File: src/rtl/out_port_demux_pkg.sv
// out_port_pkg: shared port count, select type and select decode for the output demux
package out_port_pkg;
    localparam int NUM_PORTS = 4;
    typedef logic [1:0] port_sel_t;
    function automatic logic [NUM_PORTS-1:0] sel_onehot(input port_sel_t s);
        return NUM_PORTS'(1) << s;
    endfunction
endpackage

File: src/rtl/out_port_demux_port_fifo.sv
// port_fifo: per-port FIFO with a registered head word that holds its last value when drained
module port_fifo #(
    parameter int WIDTH = 32,
    parameter int DEPTH = 2
) (
    input  logic             CLK,
    input  logic             RST,
    input  logic             push,
    input  logic [WIDTH-1:0] din,
    input  logic             pop,
    output logic [WIDTH-1:0] dout,
    output logic             valid,
    output logic             full
);
    localparam int AW = $clog2(DEPTH);
    localparam int CW = AW + 1;
    logic [WIDTH-1:0] r_mem [DEPTH];
    logic [AW-1:0]    r_wptr, r_rptr;
    logic [CW-1:0]    r_count;
    logic [WIDTH-1:0] r_dout;
    logic             w_push, w_pop;
    logic [AW-1:0]    w_rptr_nxt;
    logic [CW-1:0]    w_count_nxt;
    assign valid       = r_count != '0;
    assign full        = r_count == CW'(DEPTH);
    assign w_push      = push & ~full;
    assign w_pop       = pop & valid;
    assign w_rptr_nxt  = r_rptr + AW'(w_pop);
    assign w_count_nxt = r_count + CW'(w_push) - CW'(w_pop);
    assign dout        = r_dout;
    // Storage, pointers and the head register; the head takes the pushed word when it lands in the slot being read next
    always_ff @(posedge CLK) begin
        if (RST) begin
            r_wptr  <= '0;
            r_rptr  <= '0;
            r_count <= '0;
            r_dout  <= '0;
        end else begin
            if (w_push) r_mem[r_wptr] <= din;
            r_wptr  <= r_wptr + AW'(w_push);
            r_rptr  <= w_rptr_nxt;
            r_count <= w_count_nxt;
            if (w_count_nxt != '0)
                r_dout <= (w_push && r_wptr == w_rptr_nxt) ? din : r_mem[w_rptr_nxt];
        end
    end
endmodule

File: src/rtl/out_port_demux.sv
// out_port_demux: steers (sel, data) words from one producer into four per-port FIFOs
module out_port_demux
    import out_port_pkg::*;
#(
    parameter int WIDTH = 32,
    parameter int DEPTH = 2
) (
    input  logic                            CLK,
    input  logic                            RST,
    input  logic                            in_valid,
    input  logic [1:0]                      in_sel,
    input  logic [WIDTH-1:0]                in_data,
    output logic                            in_ready,
    output logic [NUM_PORTS-1:0]            out_valid,
    input  logic [NUM_PORTS-1:0]            out_ready,
    output logic [NUM_PORTS-1:0][WIDTH-1:0] out_data,
    output logic                            busy,
    output logic                            overflow
);
    logic [NUM_PORTS-1:0] w_full, w_push;
    logic                 w_transfer;
    logic                 r_overflow;
    assign in_ready   = ~w_full[in_sel];
    assign w_transfer = in_valid & in_ready;
    assign w_push     = {NUM_PORTS{w_transfer}} & sel_onehot(in_sel);
    assign busy       = |out_valid;
    assign overflow   = r_overflow;
    for (genvar p = 0; p < NUM_PORTS; p++) begin : g_port
        port_fifo #(.WIDTH(WIDTH), .DEPTH(DEPTH)) u_fifo (
            .CLK   (CLK),
            .RST   (RST),
            .push  (w_push[p]),
            .din   (in_data),
            .pop   (out_ready[p]),
            .dout  (out_data[p]),
            .valid (out_valid[p]),
            .full  (w_full[p])
        );
    end
    // Sticky flag for a word offered to a full port and therefore dropped
    always_ff @(posedge CLK) begin
        if (RST) r_overflow <= 1'b0;
        else if (in_valid & ~in_ready) r_overflow <= 1'b1;
    end
endmodule

File: config.mk
export PLATFORM = asap7
export DESIGN_NAME = out_port_demux
export DESIGN_NICKNAME = d
export VERILOG_FILES = /design/src/rtl/out_port_demux_pkg.sv /design/src/rtl/out_port_demux_port_fifo.sv /design/src/rtl/out_port_demux.sv
export SDC_FILE = /design/constraint.sdc
export NUM_CORES = 1
export LEC_CHECK = 0
export BUFFER_PORTS_ARGS = -buffer_cell BUFx2_ASAP7_75t_R
export CORE_MARGIN = 1.2
export CORE_UTILIZATION = 60
export CORNER = TC
export DETAILED_ROUTE_END_ITERATION = 16
export HOLD_SLACK_MARGIN = 5.0
export PLACE_DENSITY = 0.82
export SLEW_MARGIN = 0
export SYNTH_ARGS = -nofsm -noshare
export SYNTH_HDL_FRONTEND = slang
export SYNTH_SLANG_ARGS = --single-unit
File: constraint.sdc
# times in ps, capacitances in fF
create_clock -name CLK -period 355 [get_ports CLK]
set_clock_uncertainty 20 [all_clocks]
set_input_delay 106.5 -clock CLK [delete_from_list [all_inputs] [get_ports CLK]]
set_output_delay 106.5 -clock CLK [all_outputs]
set_load 10 [all_outputs]
==> PnR_summary.wiki, run 1 <==
{| class="wikitable"
! Metric !! Value
|-
| Amount of wire on M3 after detailed routing || 3290 microns
|-
| Hold/Removal Path Class || input port to flip-flop
|-
| Sequential area share after synthesis || 42.8%
|-
| Most used standard cells in the synthesized netlist || 401 x DFFHQNx1_ASAP7_75t_R, 214 x INVx1_ASAP7_75t_R, 202 x AO21x1_ASAP7_75t_R
|-
| Die width || 23.7 microns
|-
| Final count of negative-setup-slack endpoints || 91
|-
| Floorplan die area || 564 sq um
|-
| Final Net Count || 2237
|-
| Vertical die dimension || 23.7 microns
|-
| Area after DPL || 289 sq um
|-
| Filler Cell Count || 2138
|-
| Flip-flop and latch count after synthesis || 401
|-
| Post-synthesis instance area || 273 sq um
|-
| Post-Layout Inst Area || 304 sq um
|-
| WL M2 || 2320 microns
|-
| Count of input and output buffers || 175
|-
| Setup TNS || -825 ps
|-
| First-pass GRT wire length || 9850 microns
|-
| Status || finished, violations left
|-
| Max Buffers Root-to-Sink || 3
|-
| Proportion of layout cells with a drive suffix above 1 || 32.1%
|-
| Kind of critical path || flip-flop to primary output
|-
| Initial core utilization || 61.0%
|-
| Setup repair after global routing missed its margin || yes
|-
| Most frequent cell after synthesis || DFFHQNx1_ASAP7_75t_R
|-
| Clock-pin transition on the worst setup and hold timing paths || 19 ps
|-
| Insertion delay to the later sink of the worst-skew pair || 94 ps
|-
| Number of nets produced by synthesis || 2082
|-
| Switching power total || 1.08 mW
|-
| Synth-to-Final Area Change || 11.3%
|-
| CTS tree || done
|-
| Dominant cells by area after synthesis || DFFHQNx1_ASAP7_75t_R 43%, OA211x2_ASAP7_75t_R 7.1%, AO21x1_ASAP7_75t_R 6.5%
|-
| Pin count of the biggest net entering global routing || 100
|-
| Number of maximum-capacitance constraint violations || 0
|-
| Data required time at the worst endpoint || 229 ps
|-
| Post-synthesis instance total || 2041
|-
| Largest vdd supply drop || 5640 uV
|-
| Sequential share of power || 49.2%
|-
| Headroom to the max-slew limit || -1.39%
|-
| Final hold violation count || 0
|-
| Arrival @ worst endpoint || 275 ps
|-
| Pwr dens || 12200 nW/um^2
|-
| Violations in the final reports || max-slew violations, negative setup slack
|-
| Detailed Routing Iterations Pass 1 || 4
|-
| Number of nets with antenna violations after routing || 0
|-
| Buffer type at the clock tree root || BUFx8_ASAP7_75t_R
|-
| DRC || 0
|-
| Drt via density || 8.50
|-
| Maximum fanout encountered on the critical timing path || 3
|-
| Area inside the core boundary || 448 sq um
|-
| Uppermost layer routed || M6
|-
| Count of standard-cell rows || 78
|-
| Overall track demand over capacity in global routing || 13.6%
|-
| H-tree depth || 1
|-
| Synthesis warning total || 1
|-
| Final cell count without fillers || 2365
|-
| Number of antenna repair diodes || 0
|-
| Worst slack after detailed placement || -38.3 ps
|-
| Max Slew Vio Count || 13
|-
| Internal power contribution || 2.64 mW
|-
| Kind of end point of the critical path || primary output
|-
| Transition time at the pin with the least slew margin || 324 ps
|-
| Total detailed-routing wirelength || 6910 microns
|-
| TritonCTS Buffers || 22
|-
| Final worst setup slack || -46.5 ps
|-
| Combinational fraction of design power || 24.9%
|-
| Global placer's final weighted congestion || 0.591
|-
| Routed wire per std cell || 2.92 microns
|-
| Routed M4 length || 1040 microns
|-
| Post-layout util || 67.9%
|-
| Half-perimeter wire length after detailed placement || 4560 microns
|-
| Number of distinct library cell variants in the gate-level netlist after synthesis || 34
|-
| Clock sink count || 401
|-
| Clock network fraction of design power || 25.9%
|-
| Part of the cycle the worst path needs || 113%
|-
| Leakage power || 285 nW
|-
| Final worst path period need || 402 ps
|-
| Switching part of the total || 29.1%
|-
| Area leader, netlist || DFFHQNx1_ASAP7_75t_R
|-
| Crit path launch type || flip-flop
|-
| Synthesized area per cell || 0.134 sq um
|-
| Post-cts hold buffer count || 0
|-
| Aggregate global routing overflow || 0
|-
| Most frequently used flop master after synthesis || DFFHQNx1_ASAP7_75t_R
|-
| Number of vias in the routed layout || 20.1k
|-
| Vias in the first global route || 17.6k
|-
| Asr flop ratio synth || 0%
|-
| # placed instances || 2282
|-
| Peak Freq || 2490 MHz
|-
| Share of Yosys cell area claimed by the top area cell type || 42.8%
|-
| Detailed Route Iter0 Violations || 664
|-
| Number of top-level design ports || 176
|}
registers in the layout, indices dropped and copies added, names as in the netlist:
signal                 flops
g_port.u_fifo.dout       128
g_port.u_fifo.r_rptr       4
g_port.u_fifo.r_mem      256
g_port.u_fifo.r_count      8
overflow                   1
g_port.u_fifo.r_wptr       4
cell families after synthesis:
| family | synth area share [%] |
|---|---|
| AO/OA/AOI/OAI | 30.5 |
| AND/OR/NAND/NOR | 16.1 |
| flip-flops | 42.8 |
| buffers and inverters | 9.69 |
| XOR/XNOR | 0.939 |
area by class of cell:
class                           instances  area, sq um  area share (%)
Multi-Input combinational cell       1213          130            42.8
Sequential cell                       401          117            38.5
Timing Repair Buffer                  343         33.8            11.1
Inverter                              215         9.46            3.11
Clock buffer                           31         8.22            2.70
Tap cell                              156         4.55            1.50
Clock inverter                          6        0.816           0.268
final timing paths:
check | from | to | slack, ps | cells after the start
min | in_data[12] | g_port[0].u_fifo.r_mem[0][12] | 31 | 2
max | g_port[1].u_fifo.r_count[1] | in_ready | -47 | 5
max reg2reg | g_port[0].u_fifo.r_count[0] | g_port[0].u_fifo.dout[22] | -22 | 10
min reg2reg | overflow | overflow | 34 | 1
worst max-delay path, stage by stage (launching register included):
cell	delay (ps)
DFFHQNx1_ASAP7_75t_R	57
INVx1_ASAP7_75t_R	16
AND2x2_ASAP7_75t_R	25
AO32x1_ASAP7_75t_R	34
AOI21x1_ASAP7_75t_R	20
BUFx6f_ASAP7_75t_R	27
stage by stage:
step	power (mW)	hold WS [ps]
5_1_grt	3.80	25.6
3_3_place_gp	2.75	33.9
6_report	3.72	30.8
2_1_floorplan	2.62	31.9
4_1_cts	3.70	27.6
3_5_place_dp	2.77	34.2
per-layer routing:
layer	GRT usage [%]	up-vias
M1	-	7343
M2	32.7	10700
M3	27.5	1843
M4	2.88	232
M5	3.17	3
M6	0	0
M7	0	-
placed cells by master, fill, tap and decap left out, types with 17 or more instances in the layout:
cell,synthesis,routed
AOI211x1_ASAP7_75t_R,96,96
AO21x1_ASAP7_75t_R,202,201
NOR2x1_ASAP7_75t_R,168,167
OAI21x1_ASAP7_75t_R,36,36
DFFHQNx1_ASAP7_75t_R,401,399
AO221x1_ASAP7_75t_R,96,96
BUFx6f_ASAP7_75t_R,11,89
BUFx16f_ASAP7_75t_R,0,20
AND2x2_ASAP7_75t_R,18,17
BUFx2_ASAP7_75t_R,154,171
NAND2x1_ASAP7_75t_R,137,135
OR3x1_ASAP7_75t_R,36,36
AND3x1_ASAP7_75t_R,107,106
INVx1_ASAP7_75t_R,214,213
OA211x2_ASAP7_75t_R,166,166
OA21x2_ASAP7_75t_R,101,101
BUFx3_ASAP7_75t_R,43,72
power by group through the flow:
stage | registers, mW | clock network (mW) | logic (mW)
after floorplan | 1.85 | 0 | 0.766
after global placement | 1.87 | 0 | 0.883
after detailed placement | 1.87 | 0 | 0.893
after CTS | 1.83 | 0.962 | 0.902
after global routing | 1.84 | 0.998 | 0.959
final | 1.83 | 0.965 | 0.927
what timing repair did:
item,in CTS,in global routing
setup buffers,13,17
gates resized for setup,19,63
pin swaps,2,46
gates cloned,0,17
setup endpoints to repair,6,77
(Power assumes the default switching activity.)
==> run 2: changes to the inputs <==
CELL_PAD_IN_SITES_DETAIL_PLACEMENT = 2   (was default)
CELL_PAD_IN_SITES_GLOBAL_PLACEMENT = 2   (was default)
CORE_UTILIZATION = 40   (was 60)
PLACE_DENSITY = 0.81   (was 0.82)
==> PnR_summary.wiki, run 2 (synthesis results as in run 1) <==
{| class="wikitable"
! Metric !! Value
|-
| Vias in the first global route || 19.3k (+9.5%)
|-
| CTS tree || done
|-
| Part of the cycle the worst path needs || 112% (-1.3 points)
|-
| Max Buffers Root-to-Sink || 3 (unchanged)
|-
| Pin count of the biggest net entering global routing || 54 (-46%)
|-
| Final count of negative-setup-slack endpoints || 60 (-34%)
|-
| Final hold violation count || 0 (unchanged)
|-
| GR Util M3 || 24.6% (-2.9 points)
|-
| R2R Path Start || g_port[2].u_fifo.r_count[1]
|-
| Pwr dens || 12100 nW/um^2 (-1.4%)
|-
| Data required time at the worst endpoint || 229 ps (about the same)
|-
| Total detailed-routing wirelength || 8090 microns (+17%)
|-
| Peak Freq || 2520 MHz (+1.1%)
|-
| Most heavily used metal layer in global routing || M2
|-
| Worst hold path startpoint || in_data[22]
|-
| Vertical die dimension || 28.5 microns (+20%)
|-
| Final Net Count || 2267 (+1.3%)
|-
| Kind of critical path || flip-flop to primary output
|-
| Clock-pin transition on the worst setup and hold timing paths || 19 ps (about the same)
|-
| Routed wire per std cell || 3.26 microns (+12%)
|-
| Number of vias in the routed layout || 20.2k (+0.45%)
|-
| Arrival @ worst endpoint || 271 ps (-5 ps)
|-
| Most used cells in the layout excluding fill and tap cells || 396 x DFFHQNx1_ASAP7_75t_R, 211 x INVx1_ASAP7_75t_R, 201 x AO21x1_ASAP7_75t_R
|-
| M2 GRT Util || 24.8% (-8.0 points)
|-
| Overall track demand over capacity in global routing || 11.1% (-2.5 points)
|-
| Number of top-level design ports || 176 (unchanged)
|-
| Capture point of the worst reg-to-reg path || g_port[2].u_fifo.dout[2]
|-
| Kind of end point of the critical path || primary output
|-
| Count of input and output buffers || 175 (unchanged)
|-
| Transition time at the pin with the least slew margin || 223 ps (-101 ps)
|-
| Proportion of layout cells with a drive suffix above 1 || 33.5% (+1.4 points)
|-
| TritonCTS Buffers || 23 (+4.5%)
|-
| Hold/Removal Path Class || input port to flip-flop
|-
| Floorplan die area || 814 sq um (+44%)
|-
| Die width || 28.5 microns (+20%)
|-
| Global-route M4 utilization || 2.11% (-0.77 points)
|-
| Depth of the most critical reg-to-reg path || 10 (unchanged)
|-
| Status || finished, violations left
|-
| Global placer's final weighted congestion || 0.584 (-1.2%)
|-
| Crit path launch type || flip-flop
|-
| Clock sink count || 401 (unchanged)
|-
| DRC || 0 (unchanged)
|-
| Violations in the final reports || negative setup slack
|-
| Worst slack after detailed placement || -36.7 ps (+1.64 ps)
|-
| Number of antenna repair diodes || 0 (unchanged)
|-
| Power after layout || 3.75 mW (+0.58%)
|-
| Detailed Route Iter0 Violations || 579 (-13%)
|-
| Headroom to the max-slew limit || 30.3% (+32 points)
|-
| Insertion delay to the later sink of the worst-skew pair || 95 ps (about the same)
|-
| Number of maximum-capacitance constraint violations || 0 (unchanged)
|-
| Buffer type at the clock tree root || BUFx8_ASAP7_75t_R
|-
| Number of nets with antenna violations after routing || 0 (unchanged)
|-
| Area inside the core boundary || 676 sq um (+51%)
|-
| Initial core utilization || 40.4% (-21 points)
|-
| Max Slew Vio Count || 0 (-13)
|-
| Detailed Routing Iterations Pass 1 || 4 (unchanged)
|-
| Leading cell type in the layout, fill and taps excluded || DFFHQNx1_ASAP7_75t_R
|-
| Worst setup slack for register-to-register paths || -33 ps (-11 ps)
|-
| Setup TNS || -1148 ps (-323 ps)
|-
| Final worst setup slack || -42.0 ps (+4.50 ps)
|-
| Drt via density || 8.14 (-4.2%)
|-
| Worst hold path stage count || 2 (unchanged)
|-
| Final worst path period need || 397 ps (-4.50 ps)
|-
| Count of standard-cell rows || 96 (+23%)
|-
| Endpoint, Worst Hold || g_port[2].u_fifo.r_mem[0][22]
|-
| Flip-flop count of the largest register after layout || 256 (unchanged)
|-
| Setup repair after global routing missed its margin || yes
|-
| H-tree depth || 1 (unchanged)
|-
| Leakage power || 293 nW (+2.8%)
|-
| Half-perimeter wire length after detailed placement || 5530 microns (+21%)
|-
| Aggregate global routing overflow || 0 (unchanged)
|-
| Largest vdd supply drop || 4180 uV (-26%)
|-
| Synth-to-Final Area Change || 13.5%
|-
| Register name with the most flops || g_port.u_fifo.r_mem
|-
| First-pass GRT wire length || 11500 microns (+17%)
|-
| Post-cts hold buffer count || 0 (unchanged)
|-
| Maximum fanout encountered on the critical timing path || 4 (+1)
|}
[run 2: cell types whose count changed in the layout (fill, tap and decap cells not counted), moves of 6 or more]
cell                 previous run  this run
NOR2x2_ASAP7_75t_R              2        11
BUFx12f_ASAP7_75t_R             1         7
NOR2x1_ASAP7_75t_R            167       159
BUFx3_ASAP7_75t_R              72       100
[run 2: cell type report]
| type | count | area [sq um] |
|---|---|---|
| fill | 4136 | 366 |
| clock inverter | 4 | 0.292 |
| sequential | 401 | 117 |
| multi-input combinational | 1214 | 131 |
| inverter | 215 | 9.49 |
| timing repair buffer | 371 | 36.9 |
| clock buffer | 34 | 8.49 |
| tap | 241 | 7.03 |
[run 2: report_power, final]
group	switching (mW)	internal, mW	leakage (nW)	total (mW)
Clock	0.476	0.499	13.3	0.975
Sequential	0.157	1.68	90.4	1.84
Combinational	0.463	0.469	189	0.932
Total	1.10	2.65	293	3.75
[run 2: metal layers]
metal	routed length (microns)	share of wire [%]
M7	0	0
M6	0	0
M5	195	2.4
M4	620	7.7
M3	4210	52
M2	3070	38
[run 2: worst max-delay path, cell delays in order, from the launching register on]
cell and delay (ps):
DFFHQNx1_ASAP7_75t_R 69, BUFx3_ASAP7_75t_R 28, NAND2x2_ASAP7_75t_R 12, OR4x1_ASAP7_75t_R 39, BUFx6f_ASAP7_75t_R 25
[run 2: worst max path at each step]
stage / from / end / slack [ps] / depth (start not counted)
floorplan: in_sel[1] / in_ready / 0.04 / 5
global placement: in_sel[0] / g_port[2].u_fifo.r_mem[0][9] / -33 / 8
detailed placement: in_sel[0] / g_port[2].u_fifo.r_mem[0][8] / -37 / 8
CTS: g_port[1].u_fifo.r_count[1] / in_ready / -46 / 5
global route: g_port[2].u_fifo.r_count[1] / busy / -52 / 4
finish: g_port[2].u_fifo.r_count[1] / busy / -42 / 4
[run 2: what timing repair did]
item / 4_1_cts / 5_1_grt
endpoints found under the setup margin: 12 / 143
setup buffers: 14 / 24
cloned: 1 / 14
pin swaps: 4 / 5
gates resized for setup: 29 / 54
[run 2: stage by stage]
step           utilization (%)  hold slack (ps)  cells  instance area [sq um]
2_1_floorplan                -             31.9   2041                    274
4_1_cts                   45.0             26.7   2443                    304
5_1_grt                   45.9             27.8   2480                    310
3_5_place_dp              43.4             33.6   2390                    293
3_3_place_gp              43.4             33.5   2390                    293
6_report                  45.9             29.5   2480                    310
